[config.mk]
export PLATFORM = asap7
export DESIGN_NAME = vm2002_credit
export DESIGN_NICKNAME = d
export VERILOG_FILES = /design/src/rtl/vm2002_credit.sv
export SDC_FILE = /design/constraint.sdc
export NUM_CORES = 1
export LEC_CHECK = 0
export BUFFER_PORTS_ARGS = -buffer_cell BUFx2_ASAP7_75t_R
export CORE_UTILIZATION = 61
export CORNER = TC
export DETAILED_ROUTE_END_ITERATION = 8
export PLACE_DENSITY_LB_ADDON = 0.3
export SKIP_CTS_REPAIR_TIMING = 1
export SLEW_MARGIN = 40
export SYNTH_ARGS = -nofsm -noshare
export SYNTH_HDL_FRONTEND = slang
export SYNTH_SLANG_ARGS = --single-unit
[constraint.sdc]
# times in ps, capacitances in fF
create_clock -name clk -period 1245 [get_ports clk]
set_clock_uncertainty 5 [all_clocks]
set_input_delay 124.5 -clock clk [delete_from_list [all_inputs] [get_ports clk]]
set_output_delay 124.5 -clock clk [all_outputs]
set_load 0.5 [all_outputs]
[src/rtl/vm2002_credit.sv]
// Coin credit accumulator for the vm2002 vending machine: coin edge detect, debit grant/deny, coin-per-cycle refund.
// Optional idle auto-refund is enabled by defining VM2002_CREDIT_AUTOREFUND_EN.
module vm2002_credit #(
   parameter logic [15:0] MAX_CREDIT   = 16'd500,
   parameter logic [31:0] IDLE_TIMEOUT = 32'd1000
) (
   input  logic        clk,
   input  logic        rst,
   input  logic [1:0]  coins,
   input  logic        cancel,
   input  logic        debit_req,
   input  logic [7:0]  debit_amt,
   output logic [15:0] credit,
   output logic        debit_ack,
   output logic        debit_nack,
   output logic        coin_return,
   output logic        change_valid,
   output logic [1:0]  change_coin,
   output logic        refund_done
);

   localparam int unsigned CW = 16;
   localparam int unsigned XW = CW + 1;
   localparam int unsigned TW = 32;

   localparam logic [1:0] COIN_NONE    = 2'b00;
   localparam logic [1:0] COIN_NICKEL  = 2'b01;
   localparam logic [1:0] COIN_DIME    = 2'b10;
   localparam logic [1:0] COIN_QUARTER = 2'b11;

   typedef enum logic {IDLE, REFUND} state_t;

   state_t        state, state_n;
   logic [1:0]    prev_coin;
   logic [CW-1:0] credit_n;
   logic          debit_ack_n, debit_nack_n, coin_return_n;
   logic          change_valid_n, refund_done_n;
   logic [1:0]    change_coin_n;

   logic          coin_ins;
   logic [CW-1:0] coin_val;
   logic          coin_fits;
   logic          timeout_hit;

   // Insertion is a 00 -> non-zero transition of the sampled coin code
   assign coin_ins  = (coins != COIN_NONE) && (prev_coin == COIN_NONE);
   assign coin_fits = (XW'(credit) + XW'(coin_val)) <= XW'(MAX_CREDIT);

   always_comb begin
      coin_val = '0;
      case (coins)
         COIN_NICKEL:  coin_val = CW'(5);
         COIN_DIME:    coin_val = CW'(10);
         COIN_QUARTER: coin_val = CW'(25);
         default:      coin_val = '0;
      endcase
   end

`ifdef VM2002_CREDIT_AUTOREFUND_EN
   logic [TW-1:0] idle_cnt, idle_cnt_n;

   assign timeout_hit = (state == IDLE) && (credit != '0) && (idle_cnt == IDLE_TIMEOUT);

   // Counts quiet IDLE cycles while money is held; any user activity restarts it
   always_comb begin
      idle_cnt_n = idle_cnt + TW'(1);
      if (state != IDLE || credit == '0 || coin_ins || debit_req || cancel || timeout_hit)
         idle_cnt_n = '0;
   end

   always_ff @(posedge clk or posedge rst) begin
      if (rst)
         idle_cnt <= '0;
      else
         idle_cnt <= idle_cnt_n;
   end
`else
   logic unused_idle_timeout;

   assign timeout_hit         = 1'b0;
   assign unused_idle_timeout = ^IDLE_TIMEOUT;
`endif

   // Next-state and next-output logic
   always_comb begin
      state_n        = state;
      credit_n       = credit;
      debit_ack_n    = 1'b0;
      debit_nack_n   = 1'b0;
      coin_return_n  = 1'b0;
      change_valid_n = 1'b0;
      change_coin_n  = COIN_NONE;
      refund_done_n  = 1'b0;

      case (state)
         IDLE: begin
            // Coin checked against pre-debit credit, debit against pre-coin credit
            debit_ack_n   = debit_req && !(cancel || timeout_hit) && (credit >= CW'(debit_amt));
            debit_nack_n  = debit_req && !debit_ack_n;
            coin_return_n = coin_ins && !coin_fits;
            credit_n      = CW'(XW'(credit)
                                + ((coin_ins && coin_fits) ? XW'(coin_val) : XW'(0))
                                - (debit_ack_n ? XW'(debit_amt) : XW'(0)));
            if (cancel || timeout_hit)
               state_n = REFUND;
         end

         REFUND: begin
            coin_return_n = coin_ins;
            debit_nack_n  = debit_req;
            if (credit >= CW'(25)) begin
               change_valid_n = 1'b1;
               change_coin_n  = COIN_QUARTER;
               credit_n       = credit - CW'(25);
            end else if (credit >= CW'(10)) begin
               change_valid_n = 1'b1;
               change_coin_n  = COIN_DIME;
               credit_n       = credit - CW'(10);
            end else if (credit >= CW'(5)) begin
               change_valid_n = 1'b1;
               change_coin_n  = COIN_NICKEL;
               credit_n       = credit - CW'(5);
            end else begin
               // Sub-nickel residue cannot be dispensed and is forfeited
               credit_n      = '0;
               refund_done_n = 1'b1;
               state_n       = IDLE;
            end
         end

         default: state_n = IDLE;
      endcase
   end

   always_ff @(posedge clk or posedge rst) begin
      if (rst) begin
         state        <= IDLE;
         prev_coin    <= COIN_NONE;
         credit       <= '0;
         debit_ack    <= 1'b0;
         debit_nack   <= 1'b0;
         coin_return  <= 1'b0;
         change_valid <= 1'b0;
         change_coin  <= COIN_NONE;
         refund_done  <= 1'b0;
      end else begin
         state        <= state_n;
         prev_coin    <= coins;
         credit       <= credit_n;
         debit_ack    <= debit_ack_n;
         debit_nack   <= debit_nack_n;
         coin_return  <= coin_return_n;
         change_valid <= change_valid_n;
         change_coin  <= change_coin_n;
         refund_done  <= refund_done_n;
      end
   end

endmodule

* Word level (Yosys, flattened, before mapping)
Index checks and enable logic that the tools add are counted.
** Operators by class
- Muxes and demuxes :: 24
- Order comparisons :: 5
- Add/subtract/negate cells :: 6
- $mul :: 0
- Equality and inequality tests :: 3
- Reductions and logical operators :: 11
- Divide/modulo/power cells :: 0
- Bitwise logic cells :: 1
- Shifts and indexed selects :: 0
** Operators by type and width (count)
- two-way mux 16 bit :: 4
- case mux 16 bit (2 select lines) :: 1
- adder 16 x 16 -> 17 bit :: 1
- <= comparator 17 x 9 -> 1 bit, second input constant :: 1
- adder 16 bit :: 1
- >= comparator 16 x 3 -> 1 bit, second input constant :: 1
- >= comparator 16 x 4 -> 1 bit, second input constant :: 1
- >= comparator 16 x 5 -> 1 bit, second input constant :: 1
- >= comparator 16 x 8 -> 1 bit :: 1
- subtractor 16 x 3 -> 16 bit, second input constant :: 1
- subtractor 16 x 4 -> 16 bit, second input constant :: 1
- subtractor 16 x 5 -> 16 bit, second input constant :: 1
- subtractor 16 x 8 -> 16 bit :: 1
- case mux 5 bit (3 select lines) :: 1
- two-way mux 1 bit :: 11
- two-way mux 8 bit :: 1
- logical AND 1 bit :: 6
- two-way mux 2 bit :: 3
- case mux 1 bit (2 select lines) :: 3
- equality test 2 bit, second input constant :: 2
- logical NOT 1 bit :: 3
- equality test 2 x 1 -> 1 bit, second input constant :: 1
- logical NOT 2 bit :: 1
- nonzero test 2 bit :: 1
- NOT 1 bit :: 1
** Storage, ports and cells
- Input bits :: 14
- Latch bits :: 0
- Register bits after elaboration :: 26
- Bits in writable memories :: 0
- Output and inout port bits :: 23
- Memories kept :: 0
- Bits in read-only memories :: 0

* Depth between registers and ports, before layout
Gate-level depths: netlist of run 1.
- Word-level depth :: 9
- Gate-level depth with buffers :: 24

* Worst setup path after synthesis of run 1
No wires, ideal clock.
- Path kind :: input port to flip-flop
- From :: in coins[0]
- To :: reg credit[14]
- Data arrival time :: 908.8 ps
- Slack :: 304.8 ps
- Cell stages on the path :: 24
- Path buffers :: 2
- Setup time :: 26.4 ps
- Required time :: 1213.6 ps
- Cells stage by stage :: BUFx2 OR4x1 AND3x1 OA22x2 BUFx2 OR4x1 AO22x1 AOI21x1 NAND2x1 OR4x1 FAx1 FAx1 INVx1 MAJx2 MAJx2 AO21x1 OR3x1 AO221x1 AO22x1 AND4x1 AO221x1 AND4x1 OR3x1 AOI22x1
** On the way
- Cells in the longest elaborated chain, start to end :: 9
- Elaborated cells between the ends (all ways) :: 13
- Classes of those cells :: add/sub (3); order compare (1); eq/ne (3); mux (3); reduce/logical (3)
** Ends and longest elaborated chain
- start: declaration :: RTL line 9 : input logic [1:0] coins,
- equality test 2 bit or equality test 2 x 1 -> 1 bit (tied branches) :: RTL line 51 : case (coins)
- case mux 5 bit (3 select lines) :: RTL line 51
- adder 16 x 16 -> 17 bit :: RTL line 47 : assign coin_fits = (XW'(credit) + XW'(coin_val)) <= XW'(MAX_CREDIT);
- <= comparator 17 x 9 -> 1 bit :: RTL line 47
- logical AND 1 bit :: RTL line 102 : + ((coin_ins && coin_fits) ? XW'(coin_val) : XW'(0))
- two-way mux 16 bit * :: RTL line 102
- adder 16 bit * :: RTL line 102
- subtractor 16 x 8 -> 16 bit * :: RTL line 103 : - (debit_ack_n ? XW'(debit_amt) : XW'(0)));
- case mux 16 bit (2 select lines) * :: RTL line 95 : case (state)
- named net credit_n[14] :: RTL line 35 : logic [CW-1:0] credit_n;
- end signal: assignment :: RTL line 149 : credit <= credit_n;
- end: declaration :: RTL line 13 : output logic [15:0] credit,
Mark *: on every way through the listed nets, which the timed path passes. The rest lies on a longest branch.

* Final worst setup path of run 1
- From :: reg credit[3]
- To :: reg credit[14]
** On the way
- Cells in the longest elaborated chain, start to end :: 7
- Elaborated cells between the ends (all ways) :: 19
- Classes of those cells :: add/sub (6); order compare (5); mux (6); reduce/logical (2)
** Ends and longest elaborated chain (RTL line)
- adder 16 x 16 -> 17 bit :: 47
- <= comparator 17 x 9 -> 1 bit :: 47
- logical AND 1 bit :: 102
- two-way mux 16 bit :: 102
- adder 16 bit :: 102
- subtractor 16 x 8 -> 16 bit :: 103
- case mux 16 bit (2 select lines) * :: 95
- named net credit_n[14] :: 35
Marks and branches as above.

==> results of run 1 <==
[state kept, by name, summed over array words and instances (netlist names)]
signal	flops
debit_nack	1
change_valid	1
debit_ack	1
state	1
change_coin	2
prev_coin	2
coin_return	1
refund_done	1
credit	16
[kinds of logic after synthesis]
logic type,share of synthesized area (%)
xor+xnor,8.414
compound gates,29.86
buf+inv,8.708
other cells,0.08826
simple gates,28.71
fa+ha+maj,4.325
flops,19.89
[power by group through the flow]
stage                     clock [mW]  sequential (mW)  combinational (mW)
after floorplan                    0           0.0185              0.0147
after global placement             0           0.0186              0.0165
after detailed placement           0           0.0186              0.0167
after CTS                     0.0109           0.0179              0.0167
after global routing          0.0115           0.0179              0.0176
final                         0.0111           0.0179              0.0169
[through the flow]
| stage | instance area (sq um) | util (%) | power, mW | setup slack (ps) | std cells |
|---|---|---|---|---|---|
| after global placement | 52.77 | 66.06 | 0.03503 | 224.8 | 511 |
| after global routing | 53.45 | 66.92 | 0.04699 | 184.5 | 518 |
| final | 53.45 | 66.92 | 0.04583 | 217.7 | 518 |
| after detailed placement | 53.16 | 66.56 | 0.03522 | 202.5 | 514 |
| after CTS | 53.45 | 66.92 | 0.04552 | 222.2 | 518 |
| after floorplan | 50.65 | - | 0.03322 | 304.8 | 438 |
[per-layer routing]
layer / global-route usage (%) / vias to the layer above / share of wire [%]
M7: 0 / - / 0
M6: 0 / 0 / 0
M5: 1.717 / 0 / 1.7
M4: 2.082 / 24 / 12
M3: 21.89 / 305 / 50
M2: 25.27 / 2219 / 36
M1: - / 1515 / -
[area by class of cell]
type                            count  share of cell area [%]
Clock inverter                      1                  0.1364
Tie cell                           26                   2.128
Inverter                           43                   3.546
Clock buffer                        3                  0.4092
Sequential cell                    26                   18.44
Tap cell                           66                   3.601
Timing Repair Buffer               39                   5.619
Multi-Input combinational cell    314                   66.12
[how the worst min path moves through the flow]
| stage | start | to | cells after the start |
|---|---|---|---|
| floorplan | state | change_coin[1] | 2 |
| global placement | credit[15] | credit[15] | 2 |
| detailed placement | state | state | 1 |
| CTS | state | state | 1 |
| global route | state | state | 1 |
| finish | state | state | 1 |
[layout by cell type (no fill, tap or decap), types with 6 or more instances in the layout]
master                   Yosys  layout
AND2x2_ASAP7_75t_R          32      32
AND3x1_ASAP7_75t_R          14      14
AND4x1_ASAP7_75t_R          13      13
AO21x1_ASAP7_75t_R          29      29
AO221x1_ASAP7_75t_R          7       7
AO22x1_ASAP7_75t_R           7       7
AO32x1_ASAP7_75t_R           9       9
AOI21x1_ASAP7_75t_R         14      14
BUFx2_ASAP7_75t_R           23      39
DFFASRHQNx1_ASAP7_75t_R     26      26
FAx1_ASAP7_75t_R             6       6
INVx1_ASAP7_75t_R           43      42
MAJx2_ASAP7_75t_R            7       7
NAND2x1_ASAP7_75t_R         14      14
NOR2x1_ASAP7_75t_R          24      24
OA211x2_ASAP7_75t_R         12      12
OA21x2_ASAP7_75t_R          13      13
OAI21x1_ASAP7_75t_R         12      12
OR2x2_ASAP7_75t_R           11      11
OR3x1_ASAP7_75t_R           26      26
OR4x1_ASAP7_75t_R            6       6
TIEHIx1_ASAP7_75t_R          1      26
XNOR2x2_ASAP7_75t_R         22      22
==> results.txt, run 1 <==
In the global route stage, overall resource usage came out at 10.56%. The max-capacitance violation count was 0; the die boundary height was 11.01 um. The routed design could run at a clock period as short as 1027 ps. The timing endpoint of the critical path was credit[14].

The slowest library cell on the worst path was DFFASRHQNx1_ASAP7_75t_R. The proportion of power drawn by combinational gates is 36.8%, and the average routed wire per standard cell is 2.033 um. The tools report the number of violations reported at the end of detailed-routing iteration 0 as 110.

The flow ran to the end, and the final reports show no timing, DRC or antenna violations. The worst register-to-register path begins at credit[3]. In this run the standard cell core region covers 79.87 sq um.

The maximum clock path buffer count is 2. The quantity of I/O buffers inserted on ports was 36. The final route contains 4,063 vias. The leakage power of the design was 48.14 nW. Counting every sink on the clock net gives 26. After detailed routing, the M3 layer carries 530 um of wire. Reg2reg setup slack: 218 ps.

In this run the power density over the cells is 857.5 mW/mm^2. For the final weighted congestion in routability-driven placement, the log shows 0.5901. On the worst path, the slowest cell contributes a delay of 123 ps. Setup repair after global routing left no endpoint under its margin. The critical path crosses 23 cells after its start point. Combined buffer and inverter count along the critical path: 2. STA classifies the critical path endpoint as a flip-flop. The worst register-to-register path ends at credit[14].

After synthesis, the largest area contributor takes up 19.89% of total cell area. Counting flops and latches in the post-synthesis netlist gives 26. Compared with the post-synthesis result, the final layout area differs by 7.856%. Detailed-placement wirelength estimate: 826.6 um. After global routing the overflow that remains totals 0. The clock-pin slew reported for the worst setup and hold paths after clock tree synthesis was 48 ps. The number of ports placed on the die boundary was 37. Most repeated cell in the gate-level netlist after synthesis: INVx1_ASAP7_75t_R. The logs give 0 for the final number of hold-violating endpoints and 0 for the count of unresolved DRC violations after routing. The tools report the count of synthesis-stage warnings from yosys as 1. Clock latency on the worst-skew pair, taken at its later pin, is 53 ps.

After synthesis, the share of flip-flops with an asynchronous set or reset is 100.0%. In this run the horizontal extent of the chip is 11.01 um. The synthesized design spends more area on one cell type than any other, namely DFFASRHQNx1_ASAP7_75t_R. Counting every instance in the synthesized netlist gives 413.

The detail route stage leaves a number of antenna-violating nets equal to 0. The most critical setup path has its startpoint at credit[3]. On the final layout, the worst hold slack is 66.42 ps. The critical path required time is 1275 ps, and the switching share of total power is 38.33%. Arrival time of the worst setup path: 1058 ps. Entering global routing, the biggest net connects 27 pins. For the worst slew margin relative to its limit, the log shows 47.70%.

The final setup violation count is 0, and the number of levels the H-tree was split into is 1. For the routed length on M2, the log shows 374 um. The clock network power share is 24.2%, and the ratio of cells with drive above 1 in the final layout is 34.96%. Summing every instance area after synthesis gives 49.56 sq um.

Summed over all nets, the switching power comes to 0.01757 mW. For the total iterations of the first detailed-routing run, the log shows 4. The number of library cell types mapped by synthesis is 43. The die outline area is 121.3 sq um, and the wire length on M4 is 130 um. The maximum achievable frequency is 973.4 MHz, and the count of antenna diodes in the layout is 0. The biggest fanout along the worst timing path came out at 16. TritonCTS built the clock tree. By area the synthesized netlist is led by DFFASRHQNx1_ASAP7_75t_R (20%), XNOR2x2_ASAP7_75t_R (7.1%), AND2x2_ASAP7_75t_R (5.6%), AO21x1_ASAP7_75t_R (5.1%), OR3x1_ASAP7_75t_R (4.6%). The max-slew violation count is 0, and the register area is 9.856 sq um.

For the maximum vdd drop, the log shows 294.2 uV. The average size of a mapped cell is 0.1200 sq um, and the initial core utilization is 62.05%. The run gives 1.053 mm as the total routed wirelength. The cell that appears most often on the critical path is OR4x1_ASAP7_75t_R.

The number of filler instances in the final layout came out at 462. After layout, the worst path uses 82.51% of the clock period. For the final net count, the log shows 473. Traced cell by cell, the critical path runs through INVx1 -> OR4x1 -> AND3x1 -> OA22x2 -> OR4x1 -> AO22x1 -> AOI21x1 -> NAND2x1 -> OR4x1 -> FAx1 -> FAx1 -> INVx1 -> MAJx2 -> MAJx2 -> AO21x1 -> OR3x1 -> AO221x1 -> AO22x1 -> AND4x1 -> AO221x1 -> AND4x1 -> OR3x1 -> AOI22x1.

The run gives 1.696 mm as the wire length of the first global-routing pass. Top cell family by delay on the critical path: simple AND/OR/NAND/NOR gates. The average via count per standard cell works out to 7.844.

The number of cells on the worst reg-to-reg path is 23. The cell sitting at the root of the clock tree is a BUFx2_ASAP7_75t_R. Sequential cells account for 39.0% of the total power.

Type of the worst min-delay path: reg -> reg. Sequential elements use 19.89% of the synthesized area. Area of combinational cells with multiple inputs: 35.34 sq um. The run gives 0 ps as the summed negative setup slack over all endpoints. The commonest cells after synthesis are INVx1_ASAP7_75t_R (43), AND2x2_ASAP7_75t_R (32), AO21x1_ASAP7_75t_R (29).

The number of global-route vias before repair is 3,616. For the pin with the worst max-slew slack, the measured transition is 167.3 ps. In the synthesized netlist the dominant register cell turns out to be DFFASRHQNx1_ASAP7_75t_R. In this run, CTS created clock tree buffers numbering 3.

Kind of critical path: reg -> reg. The kind of start point of the critical path was a flip-flop. The internal portion of the total power is 0.02822 mW. Row generation in the floorplan step produced 33 rows.
Power figures use the tool's default switching activity.
==> run 2: changes to the inputs <==
==> constraint.sdc (replaced) <==
# times in ps, capacitances in fF
create_clock -name clk -period 1040 [get_ports clk]
set_clock_uncertainty 5 [all_clocks]
set_input_delay 104 -clock clk [delete_from_list [all_inputs] [get_ports clk]]
set_output_delay 104 -clock clk [all_outputs]
set_load 0.5 [all_outputs]
==> run 2 against run 1 <==
Effect of this change:
- non-clock buffer count grew 13
- worst setup slack lost 160 ps
- clock power is 20% higher
- sequential cell count stayed put
- combinational power increased by 20%
- cell count rose by 2.5%
- core utilization increased by 1.5 points
- cell area increased by 2.2%
- largest cell class unchanged
- largest power group unchanged
==> results.txt, run 2 (synthesized netlist as in run 1, its figures left out) <==
The longest clock path from root to sink contains 2 buffers. For the number of violations reported at the end of detailed-routing iteration 0, the log shows 113. Along the worst path, the maximum fanout reaches 11. The worst setup path is launched from a flip-flop. The floorplan step set the die height to 11.01 um. The tools report the CTS buffer count as 3. The tools report the core area as 79.87 sq um. The tightest min-delay check is of the in -> reg type. The number of cells on the worst reg-to-reg path was 24; the worst slew margin relative to its limit was 46.50%. The critical path goes through INVx1 -> BUFx3 -> AO22x1 -> AO32x1 -> AOI22x1 -> AOI21x1 -> OR3x1 -> AOI21x1 -> NAND2x1 -> OR4x1 -> FAx1 -> FAx1 -> INVx1 -> MAJx2 -> MAJx2 -> AO21x1 -> OR3x1 -> AO221x1 -> AO22x1 -> AND4x1 -> AO221x1 -> AND4x1 -> OR3x1 -> AOI22x1. Across every metal layer, demand over resource in global routing totals 10.76%. The combined buffer and inverter count along the critical path is 3. The root buffer cell chosen for the clock tree is BUFx2_ASAP7_75t_R. The average via count per standard cell is 7.723, and the number of nets with antenna violations after routing is 0. Area growth from synthesis to layout: 10.27%. The max-slew violation count came out at 0. TritonCTS built the clock tree. Of the cells placed in the final design, the portion with a size suffix greater than 1 is 36.77%. The reg2reg setup slack came out at 61 ps.

Across the run, the number of max-cap violations was 0. In the detailed route, the total length drawn on M4 is 116 um. The number of global-route vias before repair is 3,655.

For this design, the slowest cell found on the critical path is FAx1_ASAP7_75t_R. Following the worst setup path forward leads to its endpoint at credit[14]. Maximum vdd drop: 415.4 uV. The run finished with clean final reports. The final setup violation count was 0; the summed negative setup slack over all endpoints was 0 ps. The run gives 549 um as the M3 layer wire length in the routed design. The total iterations of the first detailed-routing run is 4, and the final number of hold-violating endpoints is 0. The congestion estimate from routability-driven global placement came to 0.5873.

Counting stages on the worst path, the most repeated cell is OR3x1_ASAP7_75t_R. The routed length on M2 was 378 um. The register containing the most flip-flops in the final layout was credit. End of the worst register-to-register path: credit[14]. STA classifies the critical path endpoint as a flip-flop.

The largest registers in the layout are credit x16, change_coin x2, prev_coin x2. In this run the number of cells on the critical path is 24. The count of unresolved DRC violations after routing is 0. Setup repair after global routing left no endpoint under its margin. The floorplan has 33 rows.

Leaving out fill and tap cells, the most frequent cell in the layout is INVx1_ASAP7_75t_R. For the worst setup path, the data required time is 1069 ps. The delay contributed by the slowest stage of the critical path was 125 ps. The power per unit of standard cell area is 1004 mW/mm^2. The maximum number of pins on one net before global-route repair is 27. Summed over all cells, the static leakage comes to 50.98 nW.

After layout, the worst setup slack is 61.30 ps. For the pin with the worst max-slew slack, the measured transition is 171.2 ps. The first global-routing pass estimated 1.735 mm of wire. For the total routed wirelength, the log shows 1.067 mm. The final net count is 486. For the worst setup path, the data arrival time is 1008 ps. The register with the most flip-flops in the layout has 16 of them. The number of filler instances in the final layout was 470; the quantity of I/O buffers inserted on ports was 36. The logs give 37 for the number of ports placed on the die boundary and 1 for the number of levels the H-tree was split into. The die covers 121.3 sq um. The average routed wire per standard cell works out to 2.009 um. At the later pin of the worst-skew pair, clock insertion delay measures 54 ps. The critical path starts at credit[3]. For the detailed-placement wirelength estimate, the log shows 857.6 um. The width of the die is 11.01 um. The initial utilization of the core area, before any placement, comes to 62.05%. Minimum clock period: 978.7 ps. Prior to clock tree synthesis, the placed netlist has a worst setup slack of 28.40 ps. The run gives 0 as the total grt overflow. The clock-pin slew reported for the worst setup and hold paths after clock tree synthesis came out at 48 ps.

Leaving out fill and tap cells, the most frequent cells in the layout are INVx1_ASAP7_75t_R (42), BUFx2_ASAP7_75t_R (39), AND2x2_ASAP7_75t_R (32). The startpoint identified for the worst register-to-register timing path is credit[3]. The tools report the worst hold slack as 52.55 ps. The clock drives 26 sinks.

Summing over every cut layer, the via total after detailed routing is 4,101. The top cell family by delay on the critical path was compound AO/OA/AOI/OAI gates. The kind of critical path was reg -> reg.

The count of antenna diodes in the layout was 0; the maximum achievable frequency was 1022 MHz. The final critical path takes up 94.11% of the cycle.
==> run 2: cell types whose count changed in the layout (fill, tap and decap cells not counted) <==
cell / change
BUFx3_ASAP7_75t_R: +13
BUFx6f_ASAP7_75t_R: +2
BUFx4f_ASAP7_75t_R: -2
==> run 2: worst min path at each step <==
stage	from	to	slack [ps]	cells past startpoint
after global placement	credit[14]	credit[14]	89	2
after CTS	coins[0]	prev_coin[0]	52	1
after floorplan	state	change_coin[1]	76	2
after global routing	coins[0]	prev_coin[0]	50	1
final	coins[0]	prev_coin[0]	53	1
after detailed placement	state	change_valid	79	1
==> run 2: worst reg2reg max path: cells and delay by family, from the launching register on <==
family	cells	stage delay, ps
and+or+nand+nor	7	221
DFF	1	112
buffers and inverters	3	82
AOI/OAI and AO/OA	10	282
adders and majority gates	4	258
==> run 2: report_power, final <==
| group | internal (mW) | switching, mW | leakage (nW) |
|---|---|---|---|
| Combinational | 0.00917 | 0.0110 | 46.1 |
| Clock | 0.00344 | 0.00981 | 0.281 |
| Sequential | 0.0212 | 0.000152 | 4.59 |
==> run 2: layout make-up <==
type,count,area [sq um],share of cell area [%]
Multi-Input combinational cell,314,35.34,64.67
Sequential cell,26,9.856,18.04
Timing Repair Buffer,52,4.199,7.684
Tap cell,66,1.925,3.522
Inverter,43,1.895,3.469
Tie cell,26,1.137,2.081
Clock buffer,3,0.2187,0.4002
Clock inverter,1,0.07290,0.1334
==> run 2: per-layer routing <==
metal	vias to the layer above	track usage [%]	part of all wire, %
M1	1541	-	-
M6	0	0	0
M5	0	1.648	2.2
M7	-	0	0
M3	289	23.08	51
M2	2241	24.74	35
M4	30	2.280	11
==> run 2: stage by stage <==
| stage | cells | utilization, % | power (mW) | instance area (sq um) |
|---|---|---|---|---|
| 4_1_cts | 531 | 68.42 | 0.05467 | 54.65 |
| 6_report | 531 | 68.42 | 0.05485 | 54.65 |
| 3_5_place_dp | 527 | 68.05 | 0.04227 | 54.35 |
| 2_1_floorplan | 438 | - | 0.03976 | 50.65 |
| 3_3_place_gp | 524 | 67.49 | 0.04202 | 53.90 |
| 5_1_grt | 531 | 68.42 | 0.05658 | 54.65 |
==> run 3: changes to the inputs <==
--- a/config.mk
+++ b/config.mk
@@ -6,8 +6,9 @@
 export NUM_CORES = 1
 export LEC_CHECK = 0
 export BUFFER_PORTS_ARGS = -buffer_cell BUFx2_ASAP7_75t_R
-export CORE_UTILIZATION = 61
+export CORE_UTILIZATION = 62
 export CORNER = TC
+export CTS_BUF_LIST = BUFx2_ASAP7_75t_R
 export DETAILED_ROUTE_END_ITERATION = 8
 export PLACE_DENSITY_LB_ADDON = 0.3
 export SKIP_CTS_REPAIR_TIMING = 1
==> run 3 against run 2 <==
Effect of this change:
- clock-buffer cell count is the same
- first-iteration DRC count shrank 2.7%
- die area shrank 1.3%
- sequential cell count is the same
- combinational power is essentially flat
- core utilization grew 2.0 points
- clock power is essentially flat
- largest cell class unchanged
- highest routed layer unchanged
==> results.txt, run 3 (synthesized netlist as in run 1, its figures left out) <==
The run finished with clean final reports. Across all hold checks on the routed design, the worst slack comes to 52.71 ps. The slowest library cell on the worst path is FAx1_ASAP7_75t_R. The core area is 76.98 sq um.

The worst hold path begins at coins[0]. The clock drives 26 sinks. Relative to the synthesized area, the layout overhead comes to 9.445%. Detailed routing placed a total of 530 um of wire on M3.

Number of global-route vias before repair: 3,661. The run gives 522 as the placed cell count. The detailed router put a total of 357 um of wire on M2. The tools report the final setup violation count as 0. The worst path setup slack after routing came out at 71.73 ps.

The biggest fanout along the worst timing path is 13. The library cell used most frequently in the layout, excluding fill and tap cells, is INVx1_ASAP7_75t_R. For the final number of hold-violating endpoints, the log shows 0. The cell row count was 32; the die boundary height was 10.94 um.

Ratio of cells with drive above 1 in the final layout: 36.36%. For the pin with the worst max-slew slack, the measured transition is 170.7 ps. Traced cell by cell, the critical path runs through INVx1 -> BUFx3 -> AO22x1 -> AO32x1 -> AOI22x1 -> AOI21x1 -> OR3x1 -> AOI21x1 -> NAND2x1 -> OR4x1 -> FAx1 -> FAx1 -> INVx1 -> MAJx2 -> MAJx2 -> AO21x1 -> OR3x1 -> AO221x1 -> AO22x1 -> AND4x1 -> AO221x1 -> AND4x1 -> OR3x1 -> AOI22x1. STA classifies the critical path startpoint as a flip-flop. The logs give 53 ps for the clock latency of the later-clocked register in the worst-skew pair and 1 for the number of levels the H-tree was split into.

In this run the deepest clock path goes through 2 buffers. The logs give 27 for the maximum number of pins on one net before global-route repair and 54.24 sq um for the area of all placed cells without fillers. The width of the die is 10.94 um, and the critical path required time is 1069 ps. The die outline area was 119.7 sq um. Subtracting the final worst setup slack from the clock period gives 968.3 ps. The tool flagged a number of max-cap violations equal to 0.

Overall power consumption after layout is estimated at 0.05468 mW. The tools report the cell at the root of the clock tree as BUFx2_ASAP7_75t_R. After detailed routing, the number of vias per cell comes to 7.639. The leakage power of the design was 50.13 nW.

The detail route stage leaves a number of antenna-violating nets equal to 0. The final cell utilization of the core came out at 70.45%. 0 antenna diodes ended up in the layout. The tools report the sink of the worst hold path as prev_coin[0]. The tools report the setup slack at placement as 25.21 ps.

Before antenna repair, the detailed router went through 4 iterations. After detailed placement, the total cell area comes to 53.95 sq um. In this run the critical register-to-register path is captured at credit[14]. The kind of cell with the highest combined delay along the critical path is compound AO/OA/AOI/OAI gates. The delay contributed by the slowest stage of the critical path was 122 ps.

TritonCTS built the clock tree. The critical path is of the reg -> reg type. The number of filler instances in the final layout was 421; the reg2reg setup slack was 72 ps. The number of ports placed on the die boundary is 37.

Dividing the detail-routed wire length by the instance count gives 2.004 um. The number of non-filler instances in the completed layout was 526. The initial utilization of the core area, before any placement, comes to 64.37%.

Total grt overflow: 0. The register with the most flip-flops in the layout has 16 of them. Measured in cells, the most critical reg-to-reg path has a length of 24. The first global-routing pass estimated 1.687 mm of wire. The summed negative setup slack over all endpoints is 0 ps. The number of clock buffers added by TritonCTS is 3.

Type of the worst min-delay path: in -> reg. Buffers placed on the I/O ports in this run total 36. Period utilization: 93.10%. Timing would allow up to 1033 MHz. Measured against its own limit, the worst slew margin works out to 46.65%.

Summed over all layers, the routed wires come to 1.054 mm. The run gives 0 as the max-slew violation count. The cell depth of the worst hold path was 1. The kind of capture point of the worst setup path was a flip-flop. Once detailed placement completed, the half-perimeter wirelength came to 834.2 um. In the layout the commonest cells are INVx1_ASAP7_75t_R (42), BUFx2_ASAP7_75t_R (39), AND2x2_ASAP7_75t_R (32). The maximum vdd drop was 365.1 uV; the clock-pin slew reported for the worst setup and hold paths after clock tree synthesis was 48 ps.

The wire length on M4 is 140 um. After detailed routing, the number of remaining DRC violations is 0. The register containing the most flip-flops in the final layout was credit. For this run, the total global-route usage over all layers was measured as 10.54%.

The power per unit of standard cell area works out to 1008 mW/mm^2. The worst register-to-register path begins at credit[3]. The combined buffer and inverter count along the critical path was 3; the final net count was 483. Cell type with the highest occurrence count on the critical path: OR3x1_ASAP7_75t_R. Setup repair after global routing left no endpoint under its margin. The detailed router placed 4,018 vias in this run. The number of violations reported at the end of detailed-routing iteration 0 is 110. Data arrives at the worst endpoint at 998 ps.

The largest registers in the layout are credit x16, change_coin x2, prev_coin x2. Routability-driven placement finished with a final weighted congestion of 0.5915.
-- run 3: cell types whose count changed in the layout (fill, tap and decap cells not counted), sizes merged --
cell / change
BUF: -3
-- run 3: area by class of cell --
cell class	instances	area (sq um)	area share [%]
multi-input combinational	314	35.34	65.16
sequential	26	9.856	18.17
timing repair buffer	49	3.849	7.097
inverter	43	1.895	3.495
tap	64	1.866	3.441
tie	26	1.137	2.097
clock buffer	3	0.2187	0.4032
clock inverter	1	0.07290	0.1344
-- run 3: routing by layer --
layer | share of wire (%) | up-vias | track usage [%]
M1 | - | 1535 | -
M2 | 34 | 2180 | 24.29
M3 | 50 | 265 | 21.97
M4 | 13 | 38 | 2.559
M5 | 2.5 | 0 | 2.105
M6 | 0 | 0 | 0
M7 | 0 | - | 0
-- run 3: power breakdown --
part	switching, mW	total, mW	internal (mW)
logic	0.0110	0.0202	0.00910
registers	0.000158	0.0214	0.0213
clock network	0.00964	0.0131	0.00344
total	0.0208	0.0547	0.0338
-- run 3: worst max path at each step --
stage	to	depth (start not counted)	from
2_1_floorplan	credit[14]	24	coins[0]
3_3_place_gp	credit[14]	24	coins[1]
3_5_place_dp	credit[14]	24	coins[1]
4_1_cts	credit[14]	24	credit[3]
5_1_grt	credit[14]	24	credit[3]
6_report	credit[14]	24	credit[3]
-- run 3: worst register-to-register path: cells and delay by family, from the launching register on --
family                     cells  stage delay [ps]
and+or+nand+nor                7              222
adders and majority gates      4              251
DFF                            1              110
AOI/OAI and AO/OA             10              284
buffers and inverters          3               79
